[config.mk]
export PLATFORM = asap7
export DESIGN_NAME = quad_decoder
export DESIGN_NICKNAME = d
export VERILOG_FILES = /design/src/rtl/quad_decoder_pkg.sv /design/src/rtl/quad_channel.sv /design/src/rtl/quad_decoder.sv
export SDC_FILE = /design/constraint.sdc
export NUM_CORES = 1
export LEC_CHECK = 0
export BUFFER_PORTS_ARGS = -buffer_cell BUFx3_ASAP7_75t_R
export CAP_MARGIN = 0
export CORE_MARGIN = 1.2
export CORE_UTILIZATION = 30
export CORNER = BC
export DETAILED_ROUTE_END_ITERATION = 12
export PLACE_DENSITY = 0.47
export SYNTH_ARGS = -nofsm -noshare
export SYNTH_HDL_FRONTEND = slang
export SYNTH_SLANG_ARGS = --single-unit
export TNS_END_PERCENT = 100
[constraint.sdc]
# times in ps, capacitances in fF
create_clock -name clk -period 410 [get_ports clk]
set_input_delay 20.5 -clock clk [delete_from_list [all_inputs] [get_ports clk]]
set_output_delay 20.5 -clock clk [all_outputs]
set_load 1 [all_outputs]
[src/rtl/quad_decoder_pkg.sv]
// quad_decoder_pkg
//   Shared types and the Gray-code step decoder used by every encoder
//   channel of quad_decoder.
//   - qstate_t    : 2-bit encoder state, packed as {a,b}
//   - step_t      : classification of one accepted state change
//   - decode_step : pure function mapping (prev, next) to a step_t
package quad_decoder_pkg;

  typedef logic [1:0] qstate_t;

  typedef enum logic [1:0] {
    STEP_NONE = 2'd0,
    STEP_CW   = 2'd1,
    STEP_CCW  = 2'd2,
    STEP_ERR  = 2'd3
  } step_t;

  // Position of a state along the clockwise cycle 00 -> 10 -> 11 -> 01.
  function automatic logic [1:0] gray_idx(input qstate_t s);
    logic [1:0] idx;
    case (s)
      2'b00:   idx = 2'd0;
      2'b10:   idx = 2'd1;
      2'b11:   idx = 2'd2;
      default: idx = 2'd3;
    endcase
    return idx;
  endfunction

  // The modulo-4 distance along the cycle classifies the step:
  // +1 is clockwise, -1 (3) counter-clockwise, 2 is a two-bit jump.
  function automatic step_t decode_step(input qstate_t prev, input qstate_t next);
    logic [1:0] diff;
    step_t      step;
    diff = gray_idx(next) - gray_idx(prev);
    case (diff)
      2'd1:    step = STEP_CW;
      2'd3:    step = STEP_CCW;
      2'd2:    step = STEP_ERR;
      default: step = STEP_NONE;
    endcase
    return step;
  endfunction

endpackage

[src/rtl/quad_channel.sv]
// quad_channel
//   One quadrature encoder channel: 2-flop synchroniser on {a,b}, optional
//   stability filter, Gray-code step decode, wrapping signed position counter.
//   Optional feature: define QUAD_DECODER_FILTER_EN to require the
//   synchronised pair to be stable for FILT_LEN cycles before acceptance.
//   Ports:
//     clk, rst      - clock, asynchronous active-high reset
//     a, b          - raw encoder pins (asynchronous)
//     clr           - synchronous clear of position and err_sticky
//     cw, ccw, err  - registered single-cycle step / illegal-jump pulses
//     err_sticky    - set by err, held until clr or rst
//     position      - signed wrapping position count
module quad_channel
  import quad_decoder_pkg::*;
#(
  parameter int CNT_W    = 16,
  parameter int FILT_LEN = 4
) (
  input  logic                    clk,
  input  logic                    rst,
  input  logic                    a,
  input  logic                    b,
  input  logic                    clr,
  output logic                    cw,
  output logic                    ccw,
  output logic                    err,
  output logic                    err_sticky,
  output logic signed [CNT_W-1:0] position
);

  if (FILT_LEN < 1 || FILT_LEN > 255) begin : g_bad_filt_len
    $error("quad_channel: FILT_LEN must be in 1..255");
  end

  localparam logic signed [CNT_W-1:0] POS_ONE = CNT_W'(1);

  // Two's complement step of the position counter; wraps naturally.
  function automatic logic signed [CNT_W-1:0] wrap_step(
    input logic signed [CNT_W-1:0] v,
    input logic                    up
  );
    return up ? (v + POS_ONE) : (v - POS_ONE);
  endfunction

  // ---- Stage p0/p1: synchroniser; vld marks samples taken after reset ----
  qstate_t ab_p0_q, ab_p0_d;
  qstate_t s_p1_q,  s_p1_d;
  logic    vld_p0_q, vld_p0_d;
  logic    vld_p1_q, vld_p1_d;

  always_comb begin
    ab_p0_d  = {a, b};
    s_p1_d   = ab_p0_q;
    vld_p0_d = 1'b1;
    vld_p1_d = vld_p0_q;
  end

  always_ff @(posedge clk or posedge rst) begin
    if (rst) begin
      ab_p0_q  <= 2'b00;
      s_p1_q   <= 2'b00;
      vld_p0_q <= 1'b0;
      vld_p1_q <= 1'b0;
    end else begin
      ab_p0_q  <= ab_p0_d;
      s_p1_q   <= s_p1_d;
      vld_p0_q <= vld_p0_d;
      vld_p1_q <= vld_p1_d;
    end
  end

  // ---- Acceptance: which synchronised sample is offered to the decoder ----
  logic    accept;
  qstate_t sample;

`ifdef QUAD_DECODER_FILTER_EN
  localparam int                FCNT_W   = $clog2(FILT_LEN + 1);
  localparam logic [FCNT_W-1:0] FCNT_MAX = FCNT_W'(FILT_LEN - 1);

  qstate_t           cand_q, cand_d;
  logic              cand_vld_q, cand_vld_d;
  logic [FCNT_W-1:0] fcnt_q, fcnt_d;

  // Any change of s reloads the candidate and restarts the window. The
  // candidate is offered on the FILT_LEN-th stable cycle, so the filter adds
  // exactly FILT_LEN cycles; re-offering it later is harmless (n == q).
  always_comb begin
    cand_d     = cand_q;
    cand_vld_d = cand_vld_q;
    fcnt_d     = fcnt_q;
    if (vld_p1_q) begin
      if (!cand_vld_q || (s_p1_q != cand_q)) begin
        cand_d     = s_p1_q;
        cand_vld_d = 1'b1;
        fcnt_d     = '0;
      end else if (fcnt_q != FCNT_MAX) begin
        fcnt_d = fcnt_q + 1'b1;
      end
    end
    accept = cand_vld_q && (s_p1_q == cand_q) && (fcnt_q == FCNT_MAX);
    sample = cand_q;
  end

  always_ff @(posedge clk or posedge rst) begin
    if (rst) begin
      cand_q     <= 2'b00;
      cand_vld_q <= 1'b0;
      fcnt_q     <= '0;
    end else begin
      cand_q     <= cand_d;
      cand_vld_q <= cand_vld_d;
      fcnt_q     <= fcnt_d;
    end
  end
`else
  always_comb begin
    accept = vld_p1_q;
    sample = s_p1_q;
  end
`endif

  // ---- Stage p2: decode, count, registered pulses ----
  qstate_t                 q_q, q_d;
  logic                    primed_q, primed_d;
  logic signed [CNT_W-1:0] pos_q, pos_d;
  logic                    cw_q, cw_d;
  logic                    ccw_q, ccw_d;
  logic                    err_q, err_d;
  logic                    sticky_q, sticky_d;
  step_t                   step;

  always_comb begin
    step     = decode_step(q_q, sample);
    q_d      = q_q;
    primed_d = primed_q;
    pos_d    = pos_q;
    cw_d     = 1'b0;
    ccw_d    = 1'b0;
    err_d    = 1'b0;
    sticky_d = sticky_q;

    if (accept) begin
      // q always follows the accepted sample, which also resyncs after
      // an illegal jump.
      q_d = sample;
      if (!primed_q) begin
        primed_d = 1'b1;
      end else begin
        case (step)
          STEP_CW: begin
            cw_d  = 1'b1;
            pos_d = wrap_step(pos_q, 1'b1);
          end
          STEP_CCW: begin
            ccw_d = 1'b1;
            pos_d = wrap_step(pos_q, 1'b0);
          end
          STEP_ERR: begin
            err_d    = 1'b1;
            sticky_d = 1'b1;
          end
          default: ;
        endcase
      end
    end

    // Clear overrides any same-cycle count or sticky set; pulses still issue.
    if (clr) begin
      pos_d    = '0;
      sticky_d = 1'b0;
    end
  end

  always_ff @(posedge clk or posedge rst) begin
    if (rst) begin
      q_q      <= 2'b00;
      primed_q <= 1'b0;
      pos_q    <= '0;
      cw_q     <= 1'b0;
      ccw_q    <= 1'b0;
      err_q    <= 1'b0;
      sticky_q <= 1'b0;
    end else begin
      q_q      <= q_d;
      primed_q <= primed_d;
      pos_q    <= pos_d;
      cw_q     <= cw_d;
      ccw_q    <= ccw_d;
      err_q    <= err_d;
      sticky_q <= sticky_d;
    end
  end

  assign cw         = cw_q;
  assign ccw        = ccw_q;
  assign err        = err_q;
  assign err_sticky = sticky_q;
  assign position   = pos_q;

endmodule

[src/rtl/quad_decoder.sv]
// quad_decoder
//   Multi-channel quadrature decoder: NUM_CH independent quad_channel
//   instances with packed outputs.
//   Optional feature: define QUAD_DECODER_FILTER_EN to enable the per-channel
//   FILT_LEN-cycle glitch filter (FILT_LEN is ignored otherwise).
//   Ports:
//     clk, rst       - clock, asynchronous active-high reset
//     a, b           - raw encoder pins, one bit per channel
//     clr            - per-channel synchronous clear of position/err_sticky
//     cw, ccw, err   - per-channel single-cycle pulses
//     err_sticky     - per-channel sticky illegal-jump flag
//     position       - packed signed counters, channel i at [i*CNT_W +: CNT_W]
module quad_decoder
  import quad_decoder_pkg::*;
#(
  parameter int NUM_CH   = 4,
  parameter int CNT_W    = 16,
  parameter int FILT_LEN = 4
) (
  input  logic                      clk,
  input  logic                      rst,
  input  logic [NUM_CH-1:0]         a,
  input  logic [NUM_CH-1:0]         b,
  input  logic [NUM_CH-1:0]         clr,
  output logic [NUM_CH-1:0]         cw,
  output logic [NUM_CH-1:0]         ccw,
  output logic [NUM_CH-1:0]         err,
  output logic [NUM_CH-1:0]         err_sticky,
  output logic [NUM_CH*CNT_W-1:0]   position
);

  for (genvar i = 0; i < NUM_CH; i++) begin : g_ch
    quad_channel #(
      .CNT_W    (CNT_W),
      .FILT_LEN (FILT_LEN)
    ) u_ch (
      .clk        (clk),
      .rst        (rst),
      .a          (a[i]),
      .b          (b[i]),
      .clr        (clr[i]),
      .cw         (cw[i]),
      .ccw        (ccw[i]),
      .err        (err[i]),
      .err_sticky (err_sticky[i]),
      .position   (position[i*CNT_W +: CNT_W])
    );
  end

endmodule

## After elaboration in Yosys (flattened, before gate mapping)

Cells that the tools add are included.

| operators by class | value |
|---|---|
| add/sub/neg operators | 12 |
| equality and inequality tests | 40 |
| multiplexer cells | 80 |
| reductions and logical operators | 32 |

Operators by type and width:

| operator | count |
|---|---|
| 16-bit 2-to-1 mux | 12 |
| 16-bit case mux with 2 select lines | 4 |
| 2-bit case mux with 3 select lines | 12 |
| 16-bit by 2-bit adder with 16-bit output (second input constant) | 4 |
| 2-bit == test (second input constant) | 32 |
| 16-bit by 2-bit subtractor with 16-bit output (second input constant) | 4 |
| 1-bit 2-to-1 mux | 52 |
| 3-bit AND reduction | 8 |
| 2-bit nonzero test | 12 |
| 2-bit by 1-bit == test with 1-bit output (second input constant) | 8 |
| 2-bit zero test | 8 |
| 3-bit nonzero test | 4 |
| 2-bit subtractor | 4 |

| word-level totals | value |
|---|---|
| bits in registers | 107 |
| bits of input ports | 14 |

## Depth between registers and ports, before layout

Gate-level depths: netlist (run 1).

| depth | value |
|---|---|
| depth in word-level cells | 10 |
| gate-level depth with buffers | 12 |
| depth with buffers taken out | 11 |

## Hierarchy

Synthesis (run 1) repeated with hierarchy kept, for this count alone.

| second synthesis, totals | value |
|---|---|
| cells, all modules | 812 |
| area, all modules | 111.974 sq um |

By module, submodules not included:

| module | instances | cells each | area each (sq um) | sequential area each (sq um) |
|---|---|---|---|---|
| quad_channel | 4 | 203 | 27.994 | 10.993 |

## Worst setup path before layout (run 1)

Ideal clock, no wire load.

| path | value |
|---|---|
| path type | reg2reg |
| from | register g_ch[0].u_ch.q_q[1] |
| to | register g_ch[0].u_ch.pos_q[14] |
| setup time | 14.8 ps |
| data arrival time | 310.8 ps |
| data required time | 395.2 ps |
| slack | 84.4 ps |
| cell stages (with the launch flop) | 13 |
| clock period less this slack | 325.6 ps |
| cell sequence | DFFASRHQNx1 -> XOR2x2 -> AND2x4 -> INVx3 -> BUFx6f -> FAx1 -> INVx1 -> OR4x1 -> AND2x2 -> OR4x1 -> AO21x2 -> NAND3x1 -> AND3x2 |

| on the way | value |
|---|---|
| cells in the longest elaborated chain, start to end | 10 |
| elaborated cells on any way between the ends | 17 |
| classes of those cells | 1 x add/sub; 7 x eq/ne; 6 x mux; 3 x reduce/logical |

Ends and longest elaborated chain:

| element | RTL line | text |
|---|---|---|
| start, declared | quad_channel.sv:123 | `qstate_t q_q, q_d;` |
| start signal, assigned | quad_channel.sv:184 | `q_q <= q_d;` |
| 2-bit == test / 2-bit zero test (equally long branches) | quad_decoder_pkg.sv:21 | `case (s)` |
| 2-bit case mux with 3 select lines * | quad_decoder_pkg.sv:21 |  |
| 2-bit subtractor * | quad_decoder_pkg.sv:35 | `diff = gray_idx(next) - gray_idx(prev);` |
| 2-bit == test / 2-bit by 1-bit == test with 1-bit output (equally long branches) | quad_decoder_pkg.sv:36 | `case (diff)` |
| 2-bit case mux with 3 select lines * | quad_decoder_pkg.sv:36 |  |
| 2-bit == test / 2-bit by 1-bit == test with 1-bit output (equally long branches) | quad_channel.sv:149 | `case (step)` |
| 16-bit case mux with 2 select lines | quad_channel.sv:149 |  |
| 16-bit 2-to-1 mux | quad_channel.sv:146 | `if (!primed_q) begin` |
| 16-bit 2-to-1 mux | quad_channel.sv:142 | `if (accept) begin` |
| 16-bit 2-to-1 mux | quad_channel.sv:168 | `if (clr) begin` |
| end signal, assigned | quad_channel.sv:186 | `pos_q <= pos_d;` |
| end, declared | quad_channel.sv:125 | `logic signed [CNT_W-1:0] pos_q, pos_d;` |

Mark *: on every way between the ends. The rest lies on a longest branch, timed or not. The select of a mux whose other input is x is not followed.
A chain may end at the register's enable or synchronous reset.

## Worst setup path after layout (run 1)

Same ends and word-level chain as after synthesis.

==> flow_metrics.py, run 1 <==
metrics = {
    "drt": {
        "avgViaCountPerCell": 7.11,
        "num_vias": 8650,
        "drt_drc_violations_left": 0,
        "wirelength_um": 2760,
        "detail-route-antenna-nets": 0,
        "wl_per_cell_um": 2.27,
        "detailed_routing_iterations_pass_1": 3,
        "detail_route.iter0.violations": 184,
    },
    "power_and_ir_drop": {
        "combPwrFrac_pct": 47.8,
        "power.density_nw_per_um2": 8810,
        "seqPwrFrac_pct": 33.3,
        "p_clk_share_pct": 19.0,
        "power.share.switching_pct": 42.2,
        "intPower_mw": 0.674,
        "netSwitchingPower_mw": 0.491,
        "power_leakage_nw": 75.0,
        "totalPowerFinal_mw": 1.16,
        "ir_worst_vdd_mv": 2.10,
    },
    "global_route": {
        "grt_pass1_vias": 7840,
        "grtUsageTotal_pct": 6.83,
        "grt_remaining_overflow": 0,
        "global_route_wire_length_before_repair_um": 4270,
        "grt_start_max_net_pins": 59,
    },
    "setup_path": {
        "cp_cell_sequence": "XOR2x2 -> AND2x4 -> INVx3 -> FAx1 -> INVx1 -> OR4x1 -> AND2x2 -> OR4x1 -> AO21x2 -> NAND3x1 -> AND3x2",
        "slowest_delay_ps": 57,
        "path_common_cell": "OR4x1_ASAP7_75t_R",
        "cp_top_family": "simple AND/OR/NAND/NOR gates",
        "critical_path_buf_inv_count": 2,
        "critical_path.max_fanout": 20,
        "worst-endpoint-required_ps": 450,
        "worst_path_max_delay_cell": "DFFASRHQNx1_ASAP7_75t_R",
        "worstSetupPathType": "flip-flop to flip-flop",
        "critical_path.endpoint_type": "flip-flop",
        "critPathArrivalTime_ps": 402,
        "crit_path_start_kind": "flip-flop",
    },
    "die": {
        "io_pins": 94,
        "placement_rows": 72,
        "initial_util_pct": 30.5,
        "chipWidth_um": 22.1,
        "overall_die_area_um2": 488,
        "floorplan.core_area_um2": 381,
        "vertical_die_dimension_um": 22.1,
    },
    "cells_and_area": {
        "syn2layout_area_growth_pct": 13.6,
        "n_fill_cell": 1963,
        "antenna_cells_inserted": 0,
        "finalCoreUtilization_pct": 34.7,
        "post_route_cells_drive_above_1_share_pct": 35.2,
        "fin_nets": 1085,
    },
    "placed_design": {
        "hpwl_um": 1930,
        "io_buffer_count": 93,
        "gpl.final_weighted_congestion": 0.556,
    },
    "clock_network": {
        "clkLatencyLatePin_ps": 54,
        "ctsHtreeMaxLevel": 3,
        "cts.sinks": 107,
        "cts_buffer_depth": 2,
        "register_clock_pin_slew_on_the_reported_worst_setup_and_hold_paths_ps": 25,
        "tritoncts": "built",
        "clock_tree.root_cell": "BUFx4_ASAP7_75t_R",
        "post_cts.repair.setup_buffers": 0,
        "cts-buffers-inserted": 9,
    },
    "flow_run": {
        "cap_viol_max_count": 0,
    },
    "timing": {
        "tightest_slew_ps": 208,
        "final.min_clock_period_ps": 362,
        "setup-violations-final": 0,
        "finalHoldViolations": 0,
        "max-slew-margin-rel_pct": 35.0,
        "clock_skew_ps": 4.90,
        "tcrit_tclk_final_pct": 88.3,
        "setup_repair_after_global_routing_missed_its_margin": "no",
        "timing.final.max_slew_violations": 0,
        "max_clock_freq_ghz": 2.76,
        "setup-tns-final_ps": 0,
    },
    "synthesis": {
        "synthesis.instances": 889,
        "synth-seq-cells": 107,
        "ys_warns": 1,
        "synth_seq_area_share_pct": 34.9,
        "asyncSetResetFlopFracSynth_pct": 100,
        "synth_area_um2": 116,
        "synth_ff_type": "DFFASRHQNx1_ASAP7_75t_R",
        "ys_types": 42,
        "synthesis.area_per_instance_um2": 0.131,
    },
    "outcome": {
        "run_status": "finished, final reports clean",
    },
    "min_path": {
        "worst_hold_path_type": "input port to flip-flop",
    },
}
==> routing by layer <==
layer	vias up	routed length (µm)	GRT usage [%]
M7	-	0	0
M3	340	1330	13.5
M5	0	67	1.76
M2	4980	1220	16.8
M6	0	0	0
M4	62	140	1.23
M1	3268	-	-
==> cells by family after synthesis <==
| group | synth area share [%] |
|---|---|
| adder cells (fa/ha/maj) | 0.702 |
| AO/OA/AOI/OAI | 16.3 |
| buffers and inverters | 10.3 |
| other | 0.0376 |
| AND/OR/NAND/NOR | 26.7 |
| XOR/XNOR | 11.1 |
| flip-flops | 34.9 |
==> placed cells by master (no fill, tap or decap), types with 40 or more instances in the layout <==
cell / instances
AO21x1_ASAP7_75t_R: 40
AND3x1_ASAP7_75t_R: 51
AND2x2_ASAP7_75t_R: 57
OA21x2_ASAP7_75t_R: 52
AND4x1_ASAP7_75t_R: 42
BUFx3_ASAP7_75t_R: 97
TIEHIx1_ASAP7_75t_R: 108
XNOR2x2_ASAP7_75t_R: 63
INVx1_ASAP7_75t_R: 126
DFFASRHQNx1_ASAP7_75t_R: 107
BUFx2_ASAP7_75t_R: 40
==> layout make-up <==
cell class / instances / area (µm²) / area share (%)
multi-input combinational: 573 / 63.8 / 48.3
sequential: 107 / 40.6 / 30.7
timing repair buffer: 137 / 11.5 / 8.68
inverter: 131 / 5.82 / 4.40
tie: 108 / 4.72 / 3.57
tap: 144 / 4.20 / 3.18
clock buffer: 10 / 0.991 / 0.750
clock inverter: 6 / 0.583 / 0.441
==> final timing paths <==
check                      slack (ps)  cells past startpoint                   endpoint                     from
max in group asynchronous         303                      3           g_ch[0].u_ch.err                      rst
setup / recovery                   48                     11  g_ch[0].u_ch.position[14]      g_ch[0].u_ch.q_q[1]
hold reg to reg                    29                      1     g_ch[0].u_ch.s_p1_q[0]  g_ch[0].u_ch.ab_p0_q[0]
hold / removal                      6                      5  g_ch[0].u_ch.position[13]                   clr[0]
setup reg to reg                   48                     11  g_ch[0].u_ch.position[14]      g_ch[0].u_ch.q_q[1]
min in group asynchronous           8                      2    g_ch[1].u_ch.err_sticky                      rst
==> state kept, by name (all words and copies together) (netlist names) <==
signal                cells
g_ch.u_ch.err             4
g_ch.u_ch.position       64
g_ch.u_ch.err_sticky      4
g_ch.u_ch.ab_p0_q         8
g_ch.u_ch.cw              4
g_ch.u_ch.vld_p0_q        1
g_ch.u_ch.q_q             8
g_ch.u_ch.s_p1_q          8
g_ch.u_ch.ccw             4
g_ch.u_ch.accept          1
g_ch.u_ch.primed_q        1
==> tightest hold or removal path: cells and delay by family <==
family / cells / cell delay (ps)
buf+inv: 4 / 46
simple gates: 1 / 7
==> stage by stage <==
stage	worst slack, ps	area [µm²]	hold WS [ps]	cells
global route	33.7	132	1.37	1216
global placement	59.2	128	20.7	1161
finish	48.0	132	6.28	1216
CTS	50.6	132	1.69	1216
detailed placement	55.3	128	20.7	1161
floorplan	84.4	121	10.5	996
==> cell usage after synthesis, types with 2 or more instances <==
master | number | area share [%]
NOR2x1_ASAP7_75t_R | 19 | 1.4
BUFx6f_ASAP7_75t_R | 4 | 0.50
NAND3x1_ASAP7_75t_R | 7 | 0.97
BUFx4f_ASAP7_75t_R | 4 | 0.40
OA22x2_ASAP7_75t_R | 7 | 0.88
AOI22x1_ASAP7_75t_R | 7 | 0.88
OA211x2_ASAP7_75t_R | 12 | 1.2
INVx1_ASAP7_75t_R | 127 | 4.8
AO211x2_ASAP7_75t_R | 2 | 0.40
BUFx2_ASAP7_75t_R | 65 | 4.1
AND5x1_ASAP7_75t_R | 27 | 2.7
DFFASRHQNx1_ASAP7_75t_R | 107 | 35
BUFx3_ASAP7_75t_R | 4 | 0.30
AND4x1_ASAP7_75t_R | 42 | 3.7
AO21x1_ASAP7_75t_R | 40 | 3.0
AO32x1_ASAP7_75t_R | 4 | 0.40
OR4x1_ASAP7_75t_R | 33 | 2.9
XNOR2x1_ASAP7_75t_R | 4 | 0.60
AND2x4_ASAP7_75t_R | 5 | 0.63
AOI21x1_ASAP7_75t_R | 18 | 1.8
NAND2x1_ASAP7_75t_R | 31 | 2.3
AND2x2_ASAP7_75t_R | 57 | 4.3
FAx1_ASAP7_75t_R | 4 | 0.70
OAI21x1_ASAP7_75t_R | 9 | 0.90
AND3x1_ASAP7_75t_R | 51 | 3.8
INVx2_ASAP7_75t_R | 3 | 0.15
OR2x2_ASAP7_75t_R | 7 | 0.53
AO22x1_ASAP7_75t_R | 9 | 1.0
OR5x1_ASAP7_75t_R | 9 | 0.90
AOI211x1_ASAP7_75t_R | 2 | 0.30
XOR2x2_ASAP7_75t_R | 12 | 1.7
OAI22x1_ASAP7_75t_R | 6 | 0.75
XNOR2x2_ASAP7_75t_R | 63 | 8.7
OA21x2_ASAP7_75t_R | 52 | 4.6
NOR3x1_ASAP7_75t_R | 3 | 0.41
OR3x1_ASAP7_75t_R | 27 | 2.0
==> power by group through the flow <==
| stage | sequential [mW] | combinational, mW | clock [mW] |
|---|---|---|---|
| 5_1_grt | 0.393 | 0.584 | 0.241 |
| 2_1_floorplan | 0.356 | 0.513 | 0 |
| 3_3_place_gp | 0.396 | 0.551 | 0 |
| 3_5_place_dp | 0.396 | 0.549 | 0 |
| 4_1_cts | 0.388 | 0.559 | 0.229 |
| 6_report | 0.387 | 0.557 | 0.221 |
==> what timing repair did <==
item                      4_1_cts  5_1_grt
hold endpoints to repair       13        0
gates resized for setup         0        0
hold buffers                   39        0
Note: power is estimated with default switching activity, not from simulation.
==> run 2: changes to the inputs <==
- CORE_ASPECT_RATIO: unset -> 1.2
==> run 2 against run 1 <==
Compared with the run above: die area hardly changed; worst setup slack got worse by 3.8 ps; total power grew 6.4%; sequential cell count did not move; combinational power fell by 0.7%.
==> flow_metrics.py, run 2 (same netlist as run 1, synthesis figures left out) <==
metrics = {
    "outcome": {
        "run_status": "finished, final reports clean",
    },
    "setup_path": {
        "critical_path.max_fanout": 20,
        "critical_path.endpoint_type": "flip-flop",
        "cp_top_family": "simple AND/OR/NAND/NOR gates",
        "slowest_delay_ps": 55,
        "worst-endpoint-required_ps": 441,
        "worst-r2r-cell-count": 11,
        "reg2reg_to": "g_ch[0].u_ch.position[14]",
        "worst_path_max_delay_cell": "DFFASRHQNx1_ASAP7_75t_R",
        "path_common_cell": "OR4x1_ASAP7_75t_R",
        "timing.reg2reg.setup_slack_ps": 44,
        "crit_path_start_kind": "flip-flop",
        "timing.rr.start": "g_ch[0].u_ch.q_q[1]",
        "worstSetupPathType": "flip-flop to flip-flop",
        "cp_num_cells": 11,
        "cp_cell_sequence": "XOR2x2 -> AND2x4 -> INVx3 -> FAx1 -> INVx1 -> OR4x1 -> AND2x2 -> OR4x1 -> AO21x2 -> NAND3x1 -> AND3x2",
        "critical_path_buf_inv_count": 2,
        "setup.worst_path.start": "g_ch[0].u_ch.q_q[1]",
        "critPathArrivalTime_ps": 397,
    },
    "drt": {
        "num_vias": 8601,
        "detail-route-antenna-nets": 0,
        "wirelength_um": 2730,
        "route.layer.m2.wl_um": 1130,
        "wl_m4_um": 173,
        "wl_per_cell_um": 2.23,
        "avgViaCountPerCell": 7.05,
        "detail_route.iter0.violations": 197,
        "detailed_routing_iterations_pass_1": 3,
        "drt_drc_violations_left": 0,
        "dr_wl_m3_um": 1350,
    },
    "die": {
        "io_pins": 94,
        "vertical_die_dimension_um": 24.0,
        "chipWidth_um": 20.4,
        "initial_util_pct": 30.4,
        "overall_die_area_um2": 488,
        "floorplan.core_area_um2": 382,
        "placement_rows": 79,
    },
    "global_route": {
        "grt_start_max_net_pins": 54,
        "grt_remaining_overflow": 0,
        "global_route_wire_length_before_repair_um": 4210,
        "grtUsageTotal_pct": 6.69,
        "grt_pass1_vias": 7767,
    },
    "clock_network": {
        "cts.sinks": 107,
        "post_cts_resize_count": 0,
        "ctsHtreeMaxLevel": 3,
        "cts_buffer_depth": 2,
        "clkLatencyLatePin_ps": 45,
        "cts-buffers-inserted": 9,
        "clock_tree.root_cell": "BUFx8_ASAP7_75t_R",
        "tritoncts": "built",
        "register_clock_pin_slew_on_the_reported_worst_setup_and_hold_paths_ps": 15,
    },
    "power_and_ir_drop": {
        "power_leakage_nw": 75.5,
        "power.density_nw_per_um2": 9340,
        "ir_worst_vdd_mv": 2.03,
    },
    "placed_design": {
        "hpwl_um": 1950,
        "io_buffer_count": 93,
        "dp_worst_setup_slack_ps": 53.6,
        "gpl.final_weighted_congestion": 0.536,
    },
    "cells_and_area": {
        "layout.cells.most_common": "INVx1_ASAP7_75t_R",
        "final_cell_mix": "126 x INVx1_ASAP7_75t_R, 108 x TIEHIx1_ASAP7_75t_R, 107 x DFFASRHQNx1_ASAP7_75t_R, 99 x BUFx3_ASAP7_75t_R, 63 x XNOR2x2_ASAP7_75t_R",
        "antenna_cells_inserted": 0,
        "n_fill_cell": 1968,
        "fin_nets": 1075,
        "largest_reg_flops": 64,
        "syn2layout_area_growth_pct": 14.1,
        "post_route_cells_drive_above_1_share_pct": 34.6,
    },
    "timing": {
        "setup-tns-final_ps": 0,
        "setup-violations-final": 0,
        "setup_repair_after_global_routing_missed_its_margin": "no",
        "worst_hold_slack_ps": 4.41,
        "finalHoldViolations": 0,
        "tightest_slew_ps": 191,
        "setup_ws_ps": 44.2,
        "max_clock_freq_ghz": 2.73,
        "timing.final.max_slew_violations": 0,
        "tcrit_tclk_final_pct": 89.2,
        "max-slew-margin-rel_pct": 40.4,
        "final.min_clock_period_ps": 366,
        "clock_skew_ps": 3.31,
    },
    "min_path": {
        "whs_endpoint": "g_ch[0].u_ch.position[13]",
        "min_delay_path_depth": 4,
        "min-delay-start": "clr[0]",
        "worst_hold_path_type": "input port to flip-flop",
    },
    "flow_run": {
        "cap_viol_max_count": 0,
    },
}
## run 2: cell types whose count changed in the layout (fill, tap and decap cells not counted), sizes merged
| cell | change |
|---|---|
| INV | -4 |
| BUF | -6 |
## run 2: worst max path at each step
stage,to,slack (ps)
after detailed placement,g_ch[0].u_ch.position[14],54
after floorplan,g_ch[0].u_ch.position[14],84
after global placement,g_ch[0].u_ch.position[14],58
final,g_ch[0].u_ch.position[14],44
after global routing,g_ch[0].u_ch.position[14],35
after CTS,g_ch[0].u_ch.position[14],52
## run 2: cell type report
class	instances	area [µm²]	share of cell area (%)
clock buffer	14	2.41	1.81
clock inverter	2	0.190	0.143
inverter	131	5.82	4.38
multi-input combinational	573	63.8	48.0
sequential	107	40.6	30.5
tap	158	4.61	3.47
tie	108	4.72	3.56
timing repair buffer	127	10.7	8.06
## run 2: report_power, final
group,internal [mW],switching [mW],leakage [nW],total [mW]
registers,0.315,0.0743,11.5,0.389
logic,0.291,0.262,61.8,0.553
clock network,0.155,0.142,2.25,0.297
## run 2: layer usage
| layer | vias up | share of wire (%) | track usage (%) |
|---|---|---|---|
| M7 | - | 0 | 0 |
| M6 | 0 | 0 | 0 |
| M5 | 0 | 2.7 | 2.14 |
| M4 | 62 | 6.3 | 1.52 |
| M3 | 349 | 49 | 13.4 |
| M2 | 4944 | 42 | 15.6 |
| M1 | 3246 | - | - |
## run 2: timing repair
item | CTS | global route
hold endpoints to repair | 12 | 0
setup buffers | 0 | 0
hold buffers | 28 | 0
## run 2: worst reg2reg max path, stage delays in order (launching register included)
cell	delay [ps]
DFFASRHQNx1_ASAP7_75t_R	55
XOR2x2_ASAP7_75t_R	41
AND2x4_ASAP7_75t_R	30
INVx3_ASAP7_75t_R	31
FAx1_ASAP7_75t_R	41
INVx1_ASAP7_75t_R	19
OR4x1_ASAP7_75t_R	39
AND2x2_ASAP7_75t_R	20
OR4x1_ASAP7_75t_R	24
AO21x2_ASAP7_75t_R	20
NAND3x1_ASAP7_75t_R	13
AND3x2_ASAP7_75t_R	21
## run 2: metrics by stage
stage | std cells | cell area, µm² | power, mW | util [%]
2_1_floorplan | 996 | 121 | 0.869 | -
3_3_place_gp | 1176 | 128 | 0.946 | 33.5
3_5_place_dp | 1176 | 128 | 0.945 | 33.5
4_1_cts | 1220 | 133 | 1.25 | 34.7
5_1_grt | 1220 | 133 | 1.29 | 34.7
6_report | 1220 | 133 | 1.24 | 34.7
==> run 3: changes to the inputs <==
- ABC_AREA: unset -> 1
==> run 3 against run 2 <==
Compared with the run above: cell area rose by 8.8%; sequential power fell by 1%; clock-buffer cell count fell by 2; critical path depth rose by 2; final cell count is 12% higher; clock skew decreased by 0.55 ps; global-route usage down 0.48 points; via count fell by 2.2%; utilization up 0.50 points.
==> flow_metrics.py, run 3 <==
metrics = {
    "outcome": {
        "run_status": "finished, final reports clean",
    },
    "timing": {
        "setup_repair_after_global_routing_missed_its_margin": "no",
        "max-slew-margin-rel_pct": 39.1,
        "setup_ws_ps": 78.2,
        "timing.final.max_slew_violations": 0,
        "worst_hold_slack_ps": 4.76,
        "setup-violations-final": 0,
        "tcrit_tclk_final_pct": 80.9,
        "final.min_clock_period_ps": 332,
        "setup-tns-final_ps": 0,
        "max_clock_freq_ghz": 3.01,
        "finalHoldViolations": 0,
        "tightest_slew_ps": 195,
        "clock_skew_ps": 2.76,
    },
    "drt": {
        "avgViaCountPerCell": 6.16,
        "detail_route.iter0.violations": 95,
        "num_vias": 8411,
        "drt_drc_violations_left": 0,
        "wirelength_um": 2560,
        "dr.max_layer_used": "M5",
        "dr_wl_m3_um": 1320,
        "wl_m4_um": 94,
        "wl_per_cell_um": 1.87,
        "detailed_routing_iterations_pass_1": 4,
        "detail-route-antenna-nets": 0,
        "route.layer.m2.wl_um": 1070,
    },
    "clock_network": {
        "clock_tree.root_cell": "BUFx8_ASAP7_75t_R",
        "cts_buffer_depth": 2,
        "tritoncts": "built",
        "clkLatencyLatePin_ps": 45,
        "cts.sinks": 107,
        "cts-buffers-inserted": 9,
        "ctsHtreeMaxLevel": 3,
        "register_clock_pin_slew_on_the_reported_worst_setup_and_hold_paths_ps": 16,
        "post_cts.repair.setup_buffers": 0,
    },
    "die": {
        "placement_rows": 82,
        "overall_die_area_um2": 520,
        "vertical_die_dimension_um": 24.7,
        "initial_util_pct": 30.4,
        "floorplan.core_area_um2": 410,
        "chipWidth_um": 21.0,
        "io_pins": 94,
    },
    "setup_path": {
        "worst-endpoint-required_ps": 440,
        "critical_path.max_fanout": 13,
        "worstSetupPathType": "flip-flop to flip-flop",
        "crit_path_start_kind": "flip-flop",
        "critical_path.endpoint_type": "flip-flop",
        "critPathArrivalTime_ps": 362,
    },
    "placed_design": {
        "dp_worst_setup_slack_ps": 70.2,
        "io_buffer_count": 93,
        "gpl.final_weighted_congestion": 0.544,
        "hpwl_um": 1990,
    },
    "synthesis": {
        "synth_ff_type": "DFFASRHQNx1_ASAP7_75t_R",
        "synth_fa_ha_area_share_pct": 0.655,
        "synth_most_common_cell": "INVx1_ASAP7_75t_R",
        "synth_seq_area_share_pct": 32.5,
        "synthesis.instances": 985,
        "synth_top_cells_by_area": "DFFASRHQNx1_ASAP7_75t_R 33%, OAI21x1_ASAP7_75t_R 11%, XOR2x2_ASAP7_75t_R 9.1%",
        "synth.top_cells.by_count": "183 x INVx1_ASAP7_75t_R, 115 x OAI21x1_ASAP7_75t_R, 107 x DFFASRHQNx1_ASAP7_75t_R, 104 x NAND2x1_ASAP7_75t_R, 78 x NOR2x1_ASAP7_75t_R",
        "synth_comb_area_leader": "compound AO/OA/AOI/OAI gates",
        "ys_types": 33,
        "ys_warns": 1,
        "synth.largest_area_cell": "DFFASRHQNx1_ASAP7_75t_R",
        "synthesis.area_per_instance_um2": 0.127,
        "synth_simple_gate_area_share_pct": 22.7,
        "synth_area_um2": 125,
        "asyncSetResetFlopFracSynth_pct": 100,
        "synth-seq-cells": 107,
        "synth_top_cell_area_share_pct": 32.5,
        "synth_compound_area_share_pct": 23.8,
        "yosys.area_share.xor_xnor_pct": 10.8,
    },
    "global_route": {
        "grt_pass1_vias": 8123,
        "grt_start_max_net_pins": 51,
        "grt_remaining_overflow": 0,
        "grtUsageTotal_pct": 6.21,
        "global_route_wire_length_before_repair_um": 4130,
    },
    "cells_and_area": {
        "finalCoreUtilization_pct": 35.2,
        "fin_nets": 1216,
        "layout.cells.most_common": "INVx1_ASAP7_75t_R",
        "final_cell_mix": "182 x INVx1_ASAP7_75t_R, 115 x OAI21x1_ASAP7_75t_R, 108 x TIEHIx1_ASAP7_75t_R, 107 x DFFASRHQNx1_ASAP7_75t_R, 104 x NAND2x1_ASAP7_75t_R",
        "largest_reg_flops": 64,
        "syn2layout_area_growth_pct": 15.8,
        "n_fill_cell": 2101,
        "post_route_cells_drive_above_1_share_pct": 25.2,
        "antenna_cells_inserted": 0,
    },
    "power_and_ir_drop": {
        "ir_worst_vdd_mv": 2.52,
        "power.density_nw_per_um2": 10200,
        "power_leakage_nw": 81.2,
    },
    "min_path": {
        "worst_hold_path_type": "input port to flip-flop",
    },
    "flow_run": {
        "cap_viol_max_count": 0,
    },
}
==> run 3: cell types whose count changed after synthesis, sizes merged, moves of 36 or more <==
cell | before | now
AND3 | 52 | 16
NAND2 | 31 | 114
OA21 | 52 | 5
NOR2 | 19 | 81
INV | 131 | 188
AND4 | 42 | 0
BUF | 77 | 38
XOR2 | 13 | 79
OAI21 | 9 | 115
XNOR2 | 67 | 4
==> run 3: cell families (layout without fill, tap and decap cells) <==
group                      count (synthesis)  after routing
DFF                                      107            107
AOI/OAI and AO/OA                        268            268
buffers and inverters                    226            336
other                                      1            108
adders and majority gates                  4              4
and+or+nand+nor                          296            296
xor gates and xnor gates                  83             83
==> run 3: timing repair <==
item,4_1_cts,5_1_grt
hold buffers,30,0
resized for setup,0,0
hold endpoints to repair,12,0
==> run 3: worst paths after layout <==
| check | startpoint | cells past startpoint | slack, ps | end |
|---|---|---|---|---|
| min in group asynchronous | rst | 2 | 13 | g_ch[0].u_ch.position[1] |
| setup / recovery | g_ch[0].u_ch.q_q[0] | 13 | 78 | g_ch[0].u_ch.position[14] |
| hold / removal | clr[1] | 4 | 5 | g_ch[1].u_ch.err_sticky |
| setup reg to reg | g_ch[0].u_ch.q_q[0] | 13 | 78 | g_ch[0].u_ch.position[14] |
| max in group asynchronous | rst | 3 | 298 | g_ch[1].u_ch.accept |
| hold reg to reg | g_ch[3].u_ch.vld_p0_q | 1 | 30 | g_ch[1].u_ch.accept |
==> run 3: worst max-delay path, stage by stage, from the launching register on <==
cell	delay [ps]
DFFASRHQNx1_ASAP7_75t_R	63
XOR2x1_ASAP7_75t_R	25
NOR2x1_ASAP7_75t_R	12
OAI21x1_ASAP7_75t_R	16
AOI21x1_ASAP7_75t_R	34
INVx2_ASAP7_75t_R	34
FAx1_ASAP7_75t_R	21
INVx1_ASAP7_75t_R	16
NOR2x1_ASAP7_75t_R	17
NAND3x1_ASAP7_75t_R	17
AND2x2_ASAP7_75t_R	20
OAI21x1_ASAP7_75t_R	10
AND2x2_ASAP7_75t_R	18
OAI21x1_ASAP7_75t_R	9
==> run 3: report_power, final <==
part	internal [mW]	switching (mW)
combinational	0.346	0.460
sequential	0.334	0.0513
clock	0.140	0.144
==> run 3: metal layers <==
metal	track usage, %	vias to the layer above
M7	0	-
M6	0	0
M5	2.01	0
M4	1.31	62
M3	13.1	213
M2	13.7	4752
M1	-	3384
==> run 3: through the flow <==
stage	total power, mW	cell area, µm²	cells
after detailed placement	1.20	140	1320
after CTS	1.49	144	1365
after global placement	1.20	140	1320
final	1.47	144	1366
after global routing	1.54	144	1366
after floorplan	1.08	129	1092
==> run 3: area by class of cell <==
class | instances | area, µm² | share of cell area (%)
Tie cell | 108 | 4.72 | 3.27
Multi-Input combinational cell | 651 | 72.3 | 50.0
Clock inverter | 3 | 0.248 | 0.172
Clock buffer | 12 | 2.11 | 1.46
Sequential cell | 107 | 40.6 | 28.1
Inverter | 188 | 8.33 | 5.76
Timing Repair Buffer | 133 | 11.4 | 7.91
Tap cell | 164 | 4.78 | 3.31
